==> config.mk <==
export PLATFORM = ihp-sg13g2
export DESIGN_NAME = mux_arbiter4
export DESIGN_NICKNAME = d
export VERILOG_FILES = /design/src/rtl/arb_pkg.sv /design/src/rtl/mux_arbiter4_rr_pick4.sv /design/src/rtl/mux_arbiter4.sv
export SDC_FILE = /design/constraint.sdc
export NUM_CORES = 1
export LEC_CHECK = 0
export BUFFER_PORTS_ARGS = -buffer_cell sg13g2_buf_2
export CAP_MARGIN = 20
export CORE_AREA = 18 18 81 84
export CTS_BUF_LIST = sg13g2_buf_8
export DETAILED_ROUTE_END_ITERATION = 10
export DIE_AREA = 0 0 99 102
export HOLD_SLACK_MARGIN = 0.05
export PLACE_DENSITY = 0.6
export SYNTH_ARGS = -nofsm -noshare
export SYNTH_HDL_FRONTEND = slang
export SYNTH_SLANG_ARGS = --single-unit
==> constraint.sdc <==
create_clock -name clk -period 1.46 [get_ports clk]
set_input_delay 0.292 -clock clk [delete_from_list [all_inputs] [get_ports clk]]
set_output_delay 0.292 -clock clk [all_outputs]
set_load 0.01 [all_outputs]
==> src/rtl/arb_pkg.sv <==
// Shared definitions for the 4-way round-robin arbiters driving the mux1_2 selector.
package arb_pkg;

   typedef enum logic {
      ST_IDLE  = 1'b0,
      ST_GRANT = 1'b1
   } state_t;

   localparam int NUM_REQ = 4;
   localparam int IDX_W   = 2;

   // Same not/and decode the selector uses, so grant and mux select agree bit-for-bit.
   function automatic logic [NUM_REQ-1:0] onehot4(input logic [IDX_W-1:0] idx);
      logic [NUM_REQ-1:0] oh;
      oh[0] = ~idx[1] & ~idx[0];
      oh[1] = ~idx[1] &  idx[0];
      oh[2] =  idx[1] & ~idx[0];
      oh[3] =  idx[1] &  idx[0];
      return oh;
   endfunction

endpackage

==> src/rtl/mux_arbiter4_rr_pick4.sv <==
// Round-robin search: first set request bit starting at last+1, wrapping modulo 4.
module rr_pick4
   import arb_pkg::*;
(
   input  logic [NUM_REQ-1:0] req,
   input  logic [IDX_W-1:0]   last,
   output logic               found,
   output logic [IDX_W-1:0]   idx
);

   always_comb begin
      logic [IDX_W-1:0] cand;
      found = 1'b0;
      idx   = '0;
      cand  = '0;
      for (int i = 1; i <= NUM_REQ; i++) begin
         cand = last + IDX_W'(i);
         if (!found && req[cand]) begin
            found = 1'b1;
            idx   = cand;
         end
      end
   end

endmodule

==> src/rtl/mux_arbiter4.sv <==
// Round-robin owner of the shared 4:1 select path, with optional forced release after HOLD_MAX cycles.
module mux_arbiter4
   import arb_pkg::*;
#(
   parameter int HOLD_MAX = 15,
   parameter int CNT_W    = 4
) (
   input  logic               clk,
   input  logic               rst_n,
   input  logic [NUM_REQ-1:0] req,
   output logic [NUM_REQ-1:0] gnt,
   output logic               select1,
   output logic               select0,
   output logic               busy,
   output logic               timeout
);

   // req/gnt protocol: a requester holds req high until it sees its gnt bit, and keeps
   // it high for as long as it wants the path; dropping req releases the grant at the
   // next edge. Every output is registered, so nothing here depends combinationally on req.

   localparam logic [CNT_W-1:0] HOLD_LAST = CNT_W'(HOLD_MAX - 1);

   state_t             st_q;
   logic [IDX_W-1:0]   owner_q;
   logic [IDX_W-1:0]   last_q;
   logic [CNT_W-1:0]   cnt_q;
   logic [NUM_REQ-1:0] gnt_q;
   logic               busy_q;
   logic               timeout_q;

   logic               pick_found;
   logic [IDX_W-1:0]   pick_idx;

   rr_pick4 u_pick (
      .req   (req),
      .last  (last_q),
      .found (pick_found),
      .idx   (pick_idx)
   );

   always_ff @(posedge clk or negedge rst_n) begin
      if (!rst_n) begin
         st_q      <= ST_IDLE;
         owner_q   <= '0;
         last_q    <= 2'd3;
         cnt_q     <= '0;
         gnt_q     <= '0;
         busy_q    <= 1'b0;
         timeout_q <= 1'b0;
      end else begin
         timeout_q <= 1'b0;
         case (st_q)
            ST_IDLE: begin
               if (pick_found) begin
                  st_q    <= ST_GRANT;
                  owner_q <= pick_idx;
                  last_q  <= pick_idx;
                  gnt_q   <= onehot4(pick_idx);
                  busy_q  <= 1'b1;
                  cnt_q   <= '0;
               end
            end
            ST_GRANT: begin
               if (!req[owner_q]) begin
                  st_q   <= ST_IDLE;
                  gnt_q  <= '0;
                  busy_q <= 1'b0;
               end else if ((HOLD_MAX != 0) && (cnt_q == HOLD_LAST)) begin
                  st_q      <= ST_IDLE;
                  gnt_q     <= '0;
                  busy_q    <= 1'b0;
                  timeout_q <= 1'b1;
               end else begin
                  cnt_q <= cnt_q + 1'b1;
               end
            end
            default: st_q <= ST_IDLE;
         endcase
      end
   end

   // owner_q only moves on a new grant, so the mux select stays put through IDLE.
   assign select1 = owner_q[1];
   assign select0 = owner_q[0];
   assign gnt     = gnt_q;
   assign busy    = busy_q;
   assign timeout = timeout_q;

endmodule
==> ihp-sg13g2_excerpts/config.mk <==
# From ihp-sg13g2/config.mk (excerpt)
# The design's config.mk overrides what is set with ?=.
export DONT_USE_CELLS += \
sg13g2_lgcp_1 \
sg13g2_sighold \
sg13g2_slgcp_1 \
sg13g2_dfrbp_2
export IO_PLACER_V ?= Metal2
export IO_PLACER_H ?= Metal3
export MIN_ROUTING_LAYER    ?= Metal2
export MAX_ROUTING_LAYER    ?= Metal5
==> ihp-sg13g2_excerpts/tech.lef <==
# From ihp-sg13g2/lef/sg13g2_tech.lef (excerpt)
LAYER Metal2
  TYPE ROUTING ;
  DIRECTION VERTICAL ;
  PITCH 0.48 ;
  WIDTH 0.20 ;
END Metal2
LAYER Metal3
  TYPE ROUTING ;
  DIRECTION HORIZONTAL ;
  PITCH 0.42 ;
  WIDTH 0.20 ;
END Metal3
LAYER Metal4
  TYPE ROUTING ;
  DIRECTION VERTICAL ;
  PITCH 0.48 ;
  WIDTH 0.20 ;
END Metal4
LAYER Metal5
  TYPE ROUTING ;
  DIRECTION HORIZONTAL ;
  PITCH 0.42 ;
  WIDTH 0.20 ;
END Metal5
# From ihp-sg13g2/lef/sg13g2_stdcell.lef (excerpt)
SITE CoreSite
  CLASS CORE ;
  SIZE 0.48 BY 3.78 ;
END CoreSite
==> ihp-sg13g2_excerpts/setRC.tcl <==
# From ihp-sg13g2/setRC.tcl (excerpt)
# kohm/um and pF/um, for estimates until the routed wires are extracted.
set_layer_rc -layer Metal2 -resistance 2.53519E-03 -capacitance 1.69121E-04
set_layer_rc -layer Metal3 -resistance 1.54329E-03 -capacitance 1.82832E-04
set_layer_rc -layer Metal4 -resistance 6.31424E-04 -capacitance 1.66454E-04
set_layer_rc -layer Metal5 -resistance 6.84051E-04 -capacitance 8.57431E-05
set_wire_rc -signal -resistance 2.07259E-03 -capacitance 1.73072E-04
set_wire_rc -clock -resistance 2.48603E-03 -capacitance 1.44812E-04
==> ihp-sg13g2_excerpts/cells.lib <==
/* Excerpt of the cell library that the flow read, with its values unchanged. It holds, for a
   selection of cell families, the type with the most instances after synthesis (run 1). It also
   covers part of the worst setup path after synthesis (run 1). Delay tables are given for some arcs
   of that path. Further tables are examples, with their first few index points only. Other cells,
   attributes and tables are omitted. */
/* ihp-sg13g2/lib/sg13g2_stdcell_typ_1p20V_25C.lib */
library (sg13g2_stdcell_typ_1p20V_25C) {
  delay_model : table_lookup;
  capacitive_load_unit (1,pf);
  leakage_power_unit : "1pW";
  time_unit : "1ns";
  voltage_unit : "1V";
  nom_temperature : 25;
  nom_voltage : 1.2;
  operating_conditions (sg13g2_stdcell_typ_1p20V_25C) {
    process : 1;
    temperature : 25;
    voltage : 1.2;
  }
  lu_table_template (TIMING_DELAY_7x7ds1) {
    variable_1 : input_net_transition;
    variable_2 : total_output_net_capacitance;
  }
  power_lut_template (passive_POWER_7x1ds1) {
    variable_1 : input_transition_time;
  }
  cell (sg13g2_a21oi_1) {
    area : 9.072;
    cell_leakage_power : 114.477;
    pin (Y) {
      direction : "output";
      function : "!((A1*A2)+B1)";
    }
    pin (A1) {
      direction : "input";
      capacitance : 0.00301392;
      rise_capacitance : 0.00298592;
      fall_capacitance : 0.00304192;
    }
    pin (A2) {
      direction : "input";
      capacitance : 0.00304949;
      rise_capacitance : 0.00309582;
      fall_capacitance : 0.00300316;
    }
    pin (B1) {
      direction : "input";
      capacitance : 0.00287829;
      rise_capacitance : 0.0029488;
      fall_capacitance : 0.00280779;
    }
  }
  cell (sg13g2_dfrbpq_1) {
    area : 48.9888;
    cell_leakage_power : 510.516;
    pin (Q) {
      direction : "output";
      function : "IQ";
    }
    pin (CLK) {
      direction : "input";
      capacitance : 0.00276968;
      rise_capacitance : 0.00296935;
      fall_capacitance : 0.00253673;
      internal_power () {
        rise_power (passive_POWER_7x1ds1) {
          index_1 ("0.0186, 0.0966, 0.174");
          values ( \
            "0.0110468, 0.0106605, 0.0106869" \
          );
        }
      }
    }
    pin (D) {
      direction : "input";
      capacitance : 0.00141962;
      rise_capacitance : 0.00140953;
      fall_capacitance : 0.00142972;
    }
    pin (RESET_B) {
      direction : "input";
      capacitance : 0.00508666;
      rise_capacitance : 0.00509659;
      fall_capacitance : 0.00507838;
    }
    ff (IQ,IQN) {
      clear : "RESET_B'";
      clocked_on : "CLK";
      next_state : "D";
    }
  }
  cell (sg13g2_nand2_1) {
    area : 7.2576;
    cell_leakage_power : 81.2456;
    pin (Y) {
      direction : "output";
      function : "!(A*B)";
    }
    pin (A) {
      direction : "input";
      capacitance : 0.00288593;
      rise_capacitance : 0.00292764;
      fall_capacitance : 0.00284422;
    }
    pin (B) {
      direction : "input";
      capacitance : 0.00297812;
      rise_capacitance : 0.00309603;
      fall_capacitance : 0.0028602;
    }
  }
  cell (sg13g2_nor2_1) {
    area : 7.2576;
    cell_leakage_power : 82.9235;
    pin (Y) {
      direction : "output";
      function : "!(A+B)";
    }
    pin (A) {
      direction : "input";
      capacitance : 0.00304068;
      rise_capacitance : 0.00301218;
      fall_capacitance : 0.00306918;
    }
    pin (B) {
      direction : "input";
      capacitance : 0.00291906;
      rise_capacitance : 0.00299277;
      fall_capacitance : 0.00284534;
    }
  }
  cell (sg13g2_nor2b_2) {
    area : 12.7008;
    pin (Y) {
      direction : "output";
      function : "!(A+!B_N)";
      timing () {
        related_pin : "B_N";
        timing_sense : positive_unate;
        timing_type : combinational;
        cell_rise (TIMING_DELAY_7x7ds1) {
          index_1 ("0.0186, 0.0966, 0.174, 0.3294, 0.6408, 1.263, 2.5074");
          index_2 ("0.001, 0.0468, 0.078, 0.1296, 0.216, 0.36, 0.6");
          values ( \
            "0.0785573, 0.213982, 0.30378, 0.452294, 0.700361, 1.11411, 1.80351", \
            "0.116584, 0.252127, 0.34221, 0.490906, 0.739416, 1.15316, 1.84362", \
            "0.14183, 0.278166, 0.368214, 0.51686, 0.765546, 1.17908, 1.86885", \
            "0.178896, 0.316831, 0.406917, 0.555457, 0.803968, 1.21797, 1.90772", \
            "0.230183, 0.372619, 0.462722, 0.611102, 0.859727, 1.27363, 1.96328", \
            "0.299348, 0.451771, 0.541562, 0.690273, 0.938432, 1.35275, 2.04218", \
            "0.39223, 0.563752, 0.653312, 0.801278, 1.05065, 1.46385, 2.15312" \
          );
        }
      }
    }
    pin (A) {
      direction : "input";
      capacitance : 0.00567165;
      rise_capacitance : 0.00582798;
      fall_capacitance : 0.00551533;
    }
    pin (B_N) {
      direction : "input";
      capacitance : 0.00268047;
      rise_capacitance : 0.00272502;
      fall_capacitance : 0.00263592;
    }
  }
  cell (sg13g2_o21ai_1) {
    area : 9.072;
    cell_leakage_power : 126.64;
    pin (Y) {
      direction : "output";
      function : "!((A1+A2)*B1)";
    }
    pin (A1) {
      direction : "input";
      capacitance : 0.00337155;
      rise_capacitance : 0.00346418;
      fall_capacitance : 0.00327892;
    }
    pin (A2) {
      direction : "input";
      capacitance : 0.0033406;
      rise_capacitance : 0.00352754;
      fall_capacitance : 0.00315366;
    }
    pin (B1) {
      direction : "input";
      capacitance : 0.00320963;
      rise_capacitance : 0.00329962;
      fall_capacitance : 0.00311964;
    }
  }
  cell (sg13g2_or4_1) {
    area : 14.5152;
    pin (X) {
      direction : "output";
      function : "(A+B+C+D)";
      timing () {
        related_pin : "A";
        timing_sense : positive_unate;
        timing_type : combinational;
        cell_rise (TIMING_DELAY_7x7ds1) {
          index_1 ("0.0186, 0.0966, 0.174, 0.3294, 0.6408, 1.263, 2.5074");
          index_2 ("0.001, 0.0234, 0.039, 0.0648, 0.108, 0.18, 0.3");
          values ( \
            "0.06755, 0.137191, 0.181376, 0.253754, 0.374124, 0.573957, 0.906342", \
            "0.11063, 0.180118, 0.224318, 0.296609, 0.416869, 0.616705, 0.949453", \
            "0.140399, 0.211122, 0.255161, 0.327415, 0.4478, 0.64793, 0.980178", \
            "0.184615, 0.257854, 0.301954, 0.374176, 0.493989, 0.693907, 1.02624", \
            "0.248172, 0.327626, 0.371061, 0.442376, 0.561968, 0.76142, 1.09428", \
            "0.332835, 0.426097, 0.469026, 0.540406, 0.659836, 0.858602, 1.19016", \
            "0.443045, 0.556903, 0.60382, 0.675126, 0.794658, 0.993537, 1.32518" \
          );
        }
      }
    }
    pin (A) {
      direction : "input";
      capacitance : 0.00258785;
      rise_capacitance : 0.00260102;
      fall_capacitance : 0.00257468;
    }
    pin (B) {
      direction : "input";
      capacitance : 0.00249715;
      rise_capacitance : 0.00253225;
      fall_capacitance : 0.00246206;
    }
    pin (C) {
      direction : "input";
      capacitance : 0.00246439;
      rise_capacitance : 0.00251537;
      fall_capacitance : 0.00241342;
    }
    pin (D) {
      direction : "input";
      capacitance : 0.00238229;
      rise_capacitance : 0.00248657;
      fall_capacitance : 0.00227801;
    }
  }
}
# Use of the excerpt's cells after synthesis (run 1)
[synth_cell_usage] cell="dfrbpq_1" count=15 total_area_um2=734.8
[synth_cell_usage] cell="a21oi_1" count=11 total_area_um2=99.8
[synth_cell_usage] cell="o21ai_1" count=11 total_area_um2=99.8
[synth_cell_usage] cell="nand2_1" count=9 total_area_um2=65.3
[synth_cell_usage] cell="nor2_1" count=6 total_area_um2=43.5
[synth_cell_usage] cell="or4_1" count=1 total_area_um2=14.5
[synth_cell_usage] cell="nor2b_2" count=1 total_area_um2=12.7
[synth_cell_usage] cell="types not in the excerpt (18)" count=37 total_area_um2=379.2
[synth_cell_usage] cell="total" count=91 total_area_um2=1449.7

# Slew, load and delay along the worst setup path after synthesis (run 1)
# Ideal clock, no wire load.
[synth_launch] path_type="input to register" port_arrival_ns=0.2920
[synth_arcs] cell="or4_1" pins="A->X" edges="rise->rise" input_transition_ns=0.0000 load_cap_pF=0.0039 arc_delay_ns=0.0662 out_arrival_ns=0.3582
[synth_arcs] cell="buf_4" pins="A->X" edges="rise->rise" input_transition_ns=0.0291 load_cap_pF=0.0203 arc_delay_ns=0.0923 out_arrival_ns=0.4504
[synth_arcs] cell="nor2b_2" pins="B_N->Y" edges="rise->rise" input_transition_ns=0.0379 load_cap_pF=0.0246 arc_delay_ns=0.1577 out_arrival_ns=0.6081
[synth_arcs] cell="nand2_1" pins="A->Y" edges="rise->fall" input_transition_ns=0.1235 load_cap_pF=0.0094 arc_delay_ns=0.1028 out_arrival_ns=0.7109
[synth_arcs] cell="o21ai_1" pins="A2->Y" edges="fall->rise" input_transition_ns=0.0820 load_cap_pF=0.0014 arc_delay_ns=0.0854 out_arrival_ns=0.7962
[synth_path_end] t_arrival_ns=0.7962 t_required_ns=1.3311 slack_ns=0.5348

==> results.txt, run 1 <==
----------------------------------------------------
[Outcome]
  Outcome ... finished clean

[CTS]
  Cts bufs inserted ... 5
  Clock Pin Slew Worst Setup and Hold Paths ... 0.02 ns
  Clock Latency Late Sink ... 0.14 ns
  Post-CTS setup buffer count ... 0
  Hold-fix buffers, CTS ... 0
  Cells resized by post-CTS repair ... 0
  Cell at the root of the clock tree ... sg13g2_buf_8
  CTS tree ... built
  CTS max path bufs ... 2
  Number of H-tree levels ... 2
  Num Clock Sinks ... 15

[Power]
  Seq pwr share ... 52.3%
  Leakage power summed over all cells ... 153 nW
  Power spent charging and discharging nets ... 0.454 mW
  Internal Dissipation ... 1.22 mW
  Logic pwr share ... 25.8%
  Total design power ... 1.68 mW
  Switching share of total power ... 27.1%
  Clock share of power ... 21.9%
  VDD IR-drop max ... 17.4 mV
  Power per unit of standard cell area ... 996 nW/um^2

[Floorplanning]
  Standard-cell row count ... 17
  Core area ... 4010 um^2
  DIE WIDTH ... 99 um
  Io pins ... 14
  Overall die area ... 10100 um^2
  Number of tap cells inserted ... 0
  Starting Density ... 36.2%
  Die boundary height ... 102 um

[Global route]
  Number of antenna violations at the first check in global routing ... 0
  Number of global-route vias before repair ... 684
  Wire length of the first global-routing pass ... 4270 um
  Maximum number of pins on one net before global-route repair ... 9
  Global-route usage over all layers ... 4.11%
  Residual overflow from global routing ... 0

[Detailed routing]
  Final wirelength ... 2700 um
  Routed vias ... 686
  Detailed-route DRC error count ... 0
  Drt initial violations ... 112
  First-pass DRT Iterations ... 4
  Remaining number of nets flagged by the antenna check after routing ... 0
  Routed wire per std cell ... 24.6 um
  Ratio of routed vias to standard cells ... 6.24

[Synthesis]
  Synthesized instance count ... 91
  Main synth FF type ... sg13g2_dfrbpq_1
  Largest family of logic cells by synthesized area ... simple AND/OR/NAND/NOR gates
  Share of cell area taken by muxes after synthesis ... 2.63%
  Yosys Warn Count ... 1
  Synthesized-area fraction occupied by ao, oa, aoi and oai cells ... 15.6%
  Number of different library cells in the post-synthesis netlist ... 25
  Average footprint of a synthesized cell ... 15.9 um^2
  Simple-gate share of the synthesized area ... 26.0%
  Yosys reg bits ... 15
  Sequential element share of the synthesized area ... 50.7%
  XOR/XNOR share of the synthesized area ... 1.00%
  Synthesized net count ... 97
  Cell area after synthesis ... 1450 um^2

[Timing]
  Min cycle time layout ... 0.993 ns
  Final hold slack ... 0.288 ns
  Final setup TNS ... 0 ns
  Achievable Freq ... 1010 MHz
  Share of the cycle needed by the critical path after routing ... 68.0%
  Setup-failing EPs final ... 0
  Final setup margin ... 0.467 ns
  Max-slew headroom ... 90.5%
  Endpoints failing hold ... 0
  Final clock skew ... 0.000704 ns
  Final max-slew violation count ... 0
  Setup repair after global routing missed its margin ... no
  Slew at the pin closest to its max-slew limit ... 0.239 ns
  Max-fanout violation count ... 0

[Layout]
  End-of-flow core utilization ... 41.9%
  Count of antenna diodes in the layout ... 0
  Final non-filler cell total ... 110
  Cell area after layout ... 1680 um^2
  Area delta synth->final ... 16.0%
  Layout cell share with drive strength beyond 1 ... 19.1%
  Number of nets in the final layout ... 117

[Setup path]
  Critical setup path kind ... input port to register
  Maximum fanout count along the critical path ... 8
  CP Capture Type ... register
  WP data arrival ... 1.00 ns
  CP startpoint kind ... input port
  Worst EP required ... 1.46 ns
  Path depth of the worst reg2reg path ... 4

[Placement]
  Final weighted congestion of routability-driven global placement ... 0.508
  Total of buffers placed on input and output ports ... 13
  Worst setup slack before clock tree synthesis ... 0.332 ns
  Post-detailed-placement cell area ... 1560 um^2
  Placed Instances ... 104
  Detailed placement HPWL ... 2070 um

[Min path]
  Cells on Worst Hold Path ... 1
  Hold crit path type ... register to register

[Job]
  Number of maximum-capacitance violations ... 0

----------------------------------------------------
-- state kept, by name (all words and copies together), names as in the netlist --
signal   flops
gnt          4
timeout      1
last_q       2
busy         1
st_q         1
owner_q      2
cnt_q        4
-- critical path, stage by stage --
cell             delay [ns]
sg13g2_buf_2           0.08
sg13g2_or4_1           0.17
sg13g2_nor2b_2         0.22
sg13g2_nand2b_1        0.13
sg13g2_o21ai_1         0.11
-- power by group through the flow --
stage / Clock (mW) / Sequential [mW] / Combinational, mW
floorplan: 0 / 0.871 / 0.274
global placement: 0 / 0.881 / 0.437
detailed placement: 0 / 0.881 / 0.441
CTS: 0.373 / 0.878 / 0.443
global route: 0.390 / 0.894 / 0.493
finish: 0.367 / 0.875 / 0.432
-- worst paths after layout --
path | startpoint | slack (ns) | to
min in group asynchronous | rst_n | 0.41 | owner_q[1]
worst max register to register | owner_q[1] | 0.53 | gnt[1]
max in group asynchronous | rst_n | 0.74 | timeout
worst min-delay path | cnt_q[2] | 0.29 | cnt_q[2]
worst min register to register | cnt_q[2] | 0.29 | cnt_q[2]
worst max-delay path | req[1] | 0.47 | gnt[1]
-- Yosys cell counts, types with 2 or more instances --
library cell,count,area (um^2)
sg13g2_a21oi_1,11,99.8
sg13g2_and2_1,2,18.1
sg13g2_dfrbpq_1,15,735
sg13g2_inv_1,5,27.2
sg13g2_nand2_1,9,65.3
sg13g2_nand2b_1,4,36.3
sg13g2_nand3_1,7,63.5
sg13g2_nand4_1,2,21.8
sg13g2_nor2_1,6,43.5
sg13g2_nor2b_1,2,18.1
sg13g2_nor3_1,4,36.3
sg13g2_o21ai_1,11,99.8
-- per-layer routing --
layer | global-route usage [%] | wire [um]
Metal2 | 10.6 | 1410
Metal3 | 6.24 | 1140
Metal4 | 0 | 154
Metal5 | 0 | 0
-- area by class of cell --
type / instances / area, um^2
clock inverter: 1 / 5.44
sequential: 15 / 735
inverter: 5 / 27.2
clock buffer: 5 / 118
fill: 251 / 2330
multi-input combinational: 68 / 657
timing repair buffer: 16 / 140
-- cell usage in the layout (no fill, tap or decap), types with 2 or more instances in the layout --
cell,netlist,layout
sg13g2_nor2_1,6,6
sg13g2_dfrbpq_1,15,15
sg13g2_buf_1,1,3
sg13g2_nand4_1,2,2
sg13g2_nand3_1,7,7
sg13g2_o21ai_1,11,11
sg13g2_nor3_1,4,4
sg13g2_inv_1,5,6
sg13g2_buf_8,0,5
sg13g2_nor2b_1,2,2
sg13g2_and2_1,2,2
sg13g2_buf_2,1,13
sg13g2_nand2b_1,4,4
sg13g2_nand2_1,9,9
sg13g2_a21oi_1,11,11
-- cell families after synthesis --
group                     after synthesis
AOI/OAI and AO/OA                      24
buffers and inverters                   8
and+or+nand+nor                        42
xor gates and xnor gates                1
DFF                                    15
muxes                                   1
Note: power is estimated with default switching activity, not from simulation.
==> run 2, diff against run 1 <==
PLACE_DENSITY = 0.62   (was 0.6)
clock period = 0.9 ns   (was 1.46 ns; I/O delays follow)
==> run 2 against run 1 <==
The flow now finishes with violations (setup timing); clock power is 63% higher; clock-buffer cell count did not move; wire length shrank 1.8%; core utilization is 4.7 points higher; register-to-register slack lost 0.53 ns; largest power group unchanged; highest routed layer unchanged.
==> results.txt, run 2 (synthesis results as in run 1) <==
----------------------------------------------------
[Floorplanning]
  Starting Density ... 36.2% (unchanged)
  Core area ... 4010 um^2 (unchanged)
  Overall die area ... 10100 um^2 (unchanged)
  Die boundary height ... 102 um (unchanged)
  Number of tap cells inserted ... 0 (unchanged)
  Standard-cell row count ... 17 (unchanged)
  DIE WIDTH ... 99 um (unchanged)
  Io pins ... 14 (unchanged)

[Detailed routing]
  Detailed-route DRC error count ... 0 (unchanged)
  Routed vias ... 771 (+12%)
  Final wirelength ... 2650 um (-1.8%)
  First-pass DRT Iterations ... 4 (unchanged)
  Ratio of routed vias to standard cells ... 6.07 (-2.7%)
  Remaining number of nets flagged by the antenna check after routing ... 0 (unchanged)
  Drt initial violations ... 47 (-58%)
  Routed wire per std cell ... 20.9 um (-15%)

[Setup path]
  Top cell family by delay on the critical path ... compound AO/OA/AOI/OAI gates
  CP startpoint kind ... register
  CP max stage delay ... 0.22 ns (about the same)
  WP data arrival ... 0.91 ns (-0.09 ns)
  Max stage delay cell, worst path ... sg13g2_a221oi_1
  Worst EP required ... 0.91 ns (-0.55 ns)
  Maximum fanout count along the critical path ... 4 (-4)
  Critical setup path kind ... register to register
  Number of buffer and inverter stages on the critical path ... 1 (unchanged)
  Register-to-register path setup slack ... -0.001 ns (-0.53 ns)
  Critical path, cell by cell ... and2_1, a221oi_1, nand2_1, buf_1, o21ai_1
  CP Capture Type ... register

[Placement]
  Worst setup slack before clock tree synthesis ... -0.0806 ns (-0.412 ns)
  Detailed placement HPWL ... 1980 um (-4.6%)
  Final weighted congestion of routability-driven global placement ... 0.504 (-0.85%)
  Total of buffers placed on input and output ports ... 13 (unchanged)

[Global route]
  Metal3 Usage GRT ... 6.35% (+0.11 points)
  Busiest layer in global routing ... Metal2
  Wire length of the first global-routing pass ... 4230 um (-1.0%)
  Global-route usage over all layers ... 3.96% (-0.15 points)
  Residual overflow from global routing ... 0 (unchanged)
  Maximum number of pins on one net before global-route repair ... 9 (unchanged)
  Number of global-route vias before repair ... 716 (+4.7%)
  Metal2 GRT Util ... 9.83% (-0.80 points)
  Number of antenna violations at the first check in global routing ... 0 (unchanged)
  Metal4 Use GR ... 0% (unchanged)

[Timing]
  Endpoints failing hold ... 0 (unchanged)
  Setup-failing EPs final ... 1 (+1)
  Final clock skew ... 0.00189 ns (+0.00119 ns)
  Share of the cycle needed by the critical path after routing ... 100%
  Max-slew headroom ... 92.0% (+1.5 points)
  Slew at the pin closest to its max-slew limit ... 0.200 ns (-0.0388 ns)
  Setup repair after global routing missed its margin ... yes
  Final max-slew violation count ... 0 (unchanged)
  Max-fanout violation count ... 0 (unchanged)
  Min cycle time layout ... 0.901 ns
  Achievable Freq ... 1110 MHz
  Final setup margin ... -0.00145 ns (-0.468 ns)

[Layout]
  Commonest cells after routing, fill and taps aside ... sg13g2_buf_2, sg13g2_buf_1, sg13g2_dfrbpq_1
  Number of nets in the final layout ... 134 (+15%)
  End-of-flow core utilization ... 46.6% (+4.7 points)
  FF+latch area ... 740 um^2 (+0.74%)
  Combined area of the multi-input logic cells ... 671 um^2 (+2.2%)
  Area delta synth->final ... 28.9%
  Fill count ... 248 (-1.2%)
  Count of antenna diodes in the layout ... 0 (unchanged)
  Layout cell share with drive strength beyond 1 ... 25.2% (+6.1 points)

[Power]
  Leakage power summed over all cells ... 143 nW (-6.8%)
  VDD IR-drop max ... 10.7 mV (-38%)
  Power per unit of standard cell area ... 1550 nW/um^2 (+56%)

[CTS]
  Cts bufs inserted ... 5 (unchanged)
  Cell at the root of the clock tree ... sg13g2_buf_8
  Clock Pin Slew Worst Setup and Hold Paths ... 0.02 ns (about the same)
  Number of H-tree levels ... 2 (unchanged)
  CTS max path bufs ... 2 (unchanged)
  Hold-fix buffers, CTS ... 0 (unchanged)
  Clock Latency Late Sink ... 0.14 ns (about the same)
  Num Clock Sinks ... 15 (unchanged)
  CTS tree ... built

[Min path]
  Hold crit path type ... register to register

[Outcome]
  Outcome ... complete, but fails checks
  Violations in the final reports ... setup timing

[Job]
  Number of maximum-capacitance violations ... 0 (unchanged)

----------------------------------------------------
[run 2: layout make-up]
| cell class | instances | area share [%] |
|---|---|---|
| multi-input cells | 68 | 35.9 |
| repair buffers | 33 | 16.4 |
| inverters | 5 | 1.46 |
| clock inverters | 1 | 0.291 |
| flip-flops and latches | 15 | 39.6 |
| clock buffers | 5 | 6.31 |
[run 2: where the power goes]
group          internal [mW]  switching (mW)
registers               1.27           0.150
logic                  0.433           0.445
clock network          0.411           0.188
[run 2: metal layers]
metal,vias to the layer above,wire length (um),share of wire [%]
Metal1,402,-,-
Metal2,350,1420,53
Metal3,19,1160,44
Metal4,0,81,3.1
Metal5,-,0,0
[run 2: worst paths after layout]
check | startpoint | endpoint | cells after the start
max reg2reg | last_q[0] | owner_q[1] | 5
min in group asynchronous | rst_n | owner_q[1] | 1
max | last_q[0] | owner_q[1] | 5
max in group asynchronous | rst_n | busy | 2
min | cnt_q[3] | cnt_q[3] | 1
min reg2reg | cnt_q[3] | cnt_q[3] | 1
[run 2: what timing repair did]
| item | CTS | global route |
|---|---|---|
| gates resized for setup | 2 | 6 |
| endpoints found under the setup margin | 3 | 12 |
| setup buffers | 1 | 3 |
| endpoints found under the hold margin | 0 | 0 |
| gates cloned | 0 | 0 |
| pin swaps | 3 | 10 |
[run 2: worst reg2reg max path: cells and delay by family, from the launching register on]
family                 cells  stage delay [ns]
AOI/OAI and AO/OA          2             0.26
buffers and inverters      1             0.10
and+or+nand+nor            2             0.22
DFF                        1             0.19
[run 2: stage by stage]
| stage | cells | TNS (ns) | hold slack, ns | cell area (um^2) | power (mW) |
|---|---|---|---|---|---|
| CTS | 124 | 0 | 0.291 | 1830 | 2.87 |
| global placement | 117 | -0.325 | 0.283 | 1690 | 2.23 |
| global route | 127 | -0.538 | 0.311 | 1870 | 3.07 |
| floorplan | 91 | 0 | 0.267 | 1450 | 1.86 |
| detailed placement | 117 | -0.315 | 0.285 | 1690 | 2.24 |
| finish | 127 | -0.00145 | 0.293 | 1870 | 2.90 |
==> run 3, diff against run 2 <==
CORE_AREA = 20 20 83 86   (was 18 18 81 84)
DIE_AREA = 0 0 103 106   (was 0 0 99 102)
SLEW_MARGIN = 15   (was not set)
==> run 3 against run 2 <==
The flow now finishes without violations; setup slack improved by 0.0094 ns; clock power is 0.7% lower; final cell count did not move; clock-buffer cell count stayed put; via count is 4.2% lower; sequential share of layout area is 0.81 points higher; global-route usage about the same; register-to-register slack barely moved; total power is 2.6% lower; largest cell class unchanged; highest routed layer unchanged.
==> results.txt, run 3 (synthesis results as in run 1) <==
----------------------------------------------------
[Outcome]
  Outcome ... finished clean

[Timing]
  Setup repair after global routing missed its margin ... yes
  Achievable Freq ... 1120 MHz (+1.1%)
  Max-slew headroom ... 91.1% (-0.97 points)
  Final setup margin ... 0.00791 ns (+0.00937 ns)
  Setup-failing EPs final ... 0 (-1)
  Final setup TNS ... 0 ns (+0.00145 ns)
  Share of the cycle needed by the critical path after routing ... 99.1% (-1.0 points)
  Slew at the pin closest to its max-slew limit ... 0.224 ns (+0.0243 ns)
  Min cycle time layout ... 0.892 ns (-0.00937 ns)
  Endpoints failing hold ... 0 (unchanged)
  Final clock skew ... 0.00112 ns (-0.000777 ns)
  Max-fanout violation count ... 0 (unchanged)
  Final hold slack ... 0.296 ns (+0.00350 ns)
  Final max-slew violation count ... 0 (unchanged)

[Detailed routing]
  Routed vias ... 739 (-4.2%)
  First-pass DRT Iterations ... 4 (unchanged)
  Ratio of routed vias to standard cells ... 5.82 (-4.2%)
  Detailed-route DRC error count ... 0 (unchanged)
  Final wirelength ... 2700 um (+1.8%)
  Drt initial violations ... 36 (-23%)
  Routed wire per std cell ... 21.3 um (+1.8%)
  Remaining number of nets flagged by the antenna check after routing ... 0 (unchanged)

[Floorplanning]
  Standard-cell row count ... 16 (-1)
  Core area ... 3770 um^2 (-5.9%)
  Starting Density ... 38.4% (+2.3 points)
  Die boundary height ... 106 um (+3.9%)
  Overall die area ... 10900 um^2 (+8.1%)
  DIE WIDTH ... 103 um (+4.0%)
  Number of tap cells inserted ... 0 (unchanged)
  Io pins ... 14 (unchanged)

[Layout]
  Layout cell share with drive strength beyond 1 ... 20.5% (-4.7 points)
  Commonest cells after routing, fill and taps aside ... sg13g2_buf_1, sg13g2_dfrbpq_1, sg13g2_buf_2
  FF+latch area ... 738 um^2 (-0.25%)
  Area delta synth->final ... 26.0%
  Number of nets in the final layout ... 134 (unchanged)
  Most frequent standard cell in the layout excluding fill and tap cells ... sg13g2_buf_1
  Combined area of the multi-input logic cells ... 660 um^2 (-1.6%)
  Fill count ... 237 (-4.4%)
  Count of antenna diodes in the layout ... 0 (unchanged)

[Power]
  Logic pwr share ... 28.8% (-1.5 points)
  Total design power ... 2.82 mW (-2.6%)
  Clock share of power ... 21.1% (+0.4 points)
  Power spent charging and discharging nets ... 0.761 mW (-2.8%)
  Seq pwr share ... 50.1% (+1.1 points)
  Internal Dissipation ... 2.06 mW (-2.5%)
  Switching share of total power ... 26.9% (-0.069 points)
  Leakage power summed over all cells ... 129 nW (-9.8%)
  Power per unit of standard cell area ... 1550 nW/um^2 (-0.32%)
  VDD IR-drop max ... 11.0 mV (+2.0%)

[Global route]
  Residual overflow from global routing ... 0 (unchanged)
  Wire length of the first global-routing pass ... 4410 um (+4.4%)
  Number of antenna violations at the first check in global routing ... 0 (unchanged)
  Global-route usage over all layers ... 3.92% (-0.043 points)
  Maximum number of pins on one net before global-route repair ... 9 (unchanged)
  Number of global-route vias before repair ... 745 (+4.1%)

[Setup path]
  WP data arrival ... 0.90 ns (about the same)
  Worst EP required ... 0.91 ns (about the same)
  Critical path depth ... 4 (-1)
  Maximum fanout count along the critical path ... 7 (+3)
  Top cell family by delay on the critical path ... multiplexers
  Reg-to-reg critical path endpoint ... cnt_q[0]
  Number of buffer and inverter stages on the critical path ... 0 (-1)
  Startpoint of the most critical register-to-register path ... owner_q[1]
  CP max stage delay ... 0.29 ns (+0.07 ns)
  Critical setup path kind ... register to register
  CP Capture Type ... register
  Critical path, cell by cell ... mux4_1, nand2_2, nand2b_1, o21ai_1
  Register-to-register path setup slack ... 0.008 ns (about the same)
  CP startpoint kind ... register
  Path depth of the worst reg2reg path ... 4 (-1)
  Max stage delay cell, worst path ... sg13g2_mux4_1

[Min path]
  HP Start ... cnt_q[3]
  Cells on Worst Hold Path ... 1 (unchanged)
  Hold crit path type ... register to register
  Terminating pin of the worst hold path ... cnt_q[3]

[CTS]
  Clock Latency Late Sink ... 0.14 ns (about the same)
  Num Clock Sinks ... 15 (unchanged)
  CTS max path bufs ... 2 (unchanged)
  Cell at the root of the clock tree ... sg13g2_buf_8
  Clock Pin Slew Worst Setup and Hold Paths ... 0.02 ns (about the same)
  CTS tree ... built
  Number of H-tree levels ... 2 (unchanged)
  Cts bufs inserted ... 5 (unchanged)

[Job]
  Number of maximum-capacitance violations ... 0 (unchanged)

[Placement]
  Detailed placement HPWL ... 2140 um (+7.9%)
  Total of buffers placed on input and output ports ... 13 (unchanged)
  Worst setup slack before clock tree synthesis ... -0.0756 ns (+0.00501 ns)
  Final weighted congestion of routability-driven global placement ... 0.500 (-0.77%)

----------------------------------------------------
==> run 3: changes by cell type in the layout (fill, tap and decap cells not counted) <==
cell / previous run / this run
sg13g2_a21oi_1: 9 / 11
sg13g2_a21oi_2: 2 / 0
sg13g2_buf_1: 15 / 18
sg13g2_buf_2: 15 / 13
sg13g2_buf_4: 1 / 2
sg13g2_buf_8: 7 / 5
sg13g2_dfrbpq_1: 12 / 13
sg13g2_dfrbpq_2: 3 / 2
sg13g2_nand2_1: 9 / 8
sg13g2_nand2_2: 1 / 2
sg13g2_nor2b_1: 1 / 2
sg13g2_nor2b_2: 2 / 1
==> run 3: worst max path at each step <==
stage / startpoint / slack [ns] / endpoint
global placement: req[1] / -0.09 / gnt[3]
global route: owner_q[1] / -0.04 / cnt_q[2]
CTS: owner_q[1] / 0.002 / cnt_q[0]
floorplan: owner_q[1] / 0.008 / cnt_q[2]
finish: owner_q[1] / 0.008 / cnt_q[0]
detailed placement: req[1] / -0.08 / gnt[3]
==> run 3: what timing repair did <==
action	4_1_cts	5_1_grt
resized for setup	2	1
hold buffers	0	0
setup endpoints to repair	8	8
pin swaps	4	2
setup buffers	1	0
==> run 3: worst register-to-register path, stage delays in order, from the launching register on <==
cell,delay (ns)
sg13g2_dfrbpq_2,0.19
sg13g2_mux4_1,0.29
sg13g2_nand2_2,0.09
sg13g2_nand2b_1,0.11
sg13g2_o21ai_1,0.09
==> run 3: layer usage <==
layer / global-route usage [%] / wire (um)
Metal3: 5.96 / 1230
Metal5: 0 / 0
Metal2: 10.2 / 1400
Metal4: 0.230 / 75
==> run 3: power by group through the flow <==
stage          clock network, mW  logic (mW)  registers (mW)
6_report                   0.595       0.813            1.42
5_1_grt                    0.635       0.916            1.45
4_1_cts                    0.607       0.826            1.42
3_5_place_dp                   0       0.809            1.42
3_3_place_gp                   0       0.791            1.41
2_1_floorplan                  0       0.444            1.41
==> run 3: area by class of cell <==
type                    instances  share of cell area (%)
clock buffers                   5                    6.45
clock inverters                 1                   0.298
inverters                       5                    1.49
multi-input cells              68                    36.1
flip-flops and latches         15                    40.4
repair buffers                 33                    15.2
==> run 3: through the flow <==
| step | cells | util [%] | area (um^2) |
|---|---|---|---|
| 5_1_grt | 127 | 48.4 | 1830 |
| 3_3_place_gp | 120 | 44.8 | 1690 |
| 3_5_place_dp | 120 | 44.8 | 1690 |
| 6_report | 127 | 48.4 | 1830 |
| 4_1_cts | 127 | 48.4 | 1830 |
| 2_1_floorplan | 91 | - | 1450 |
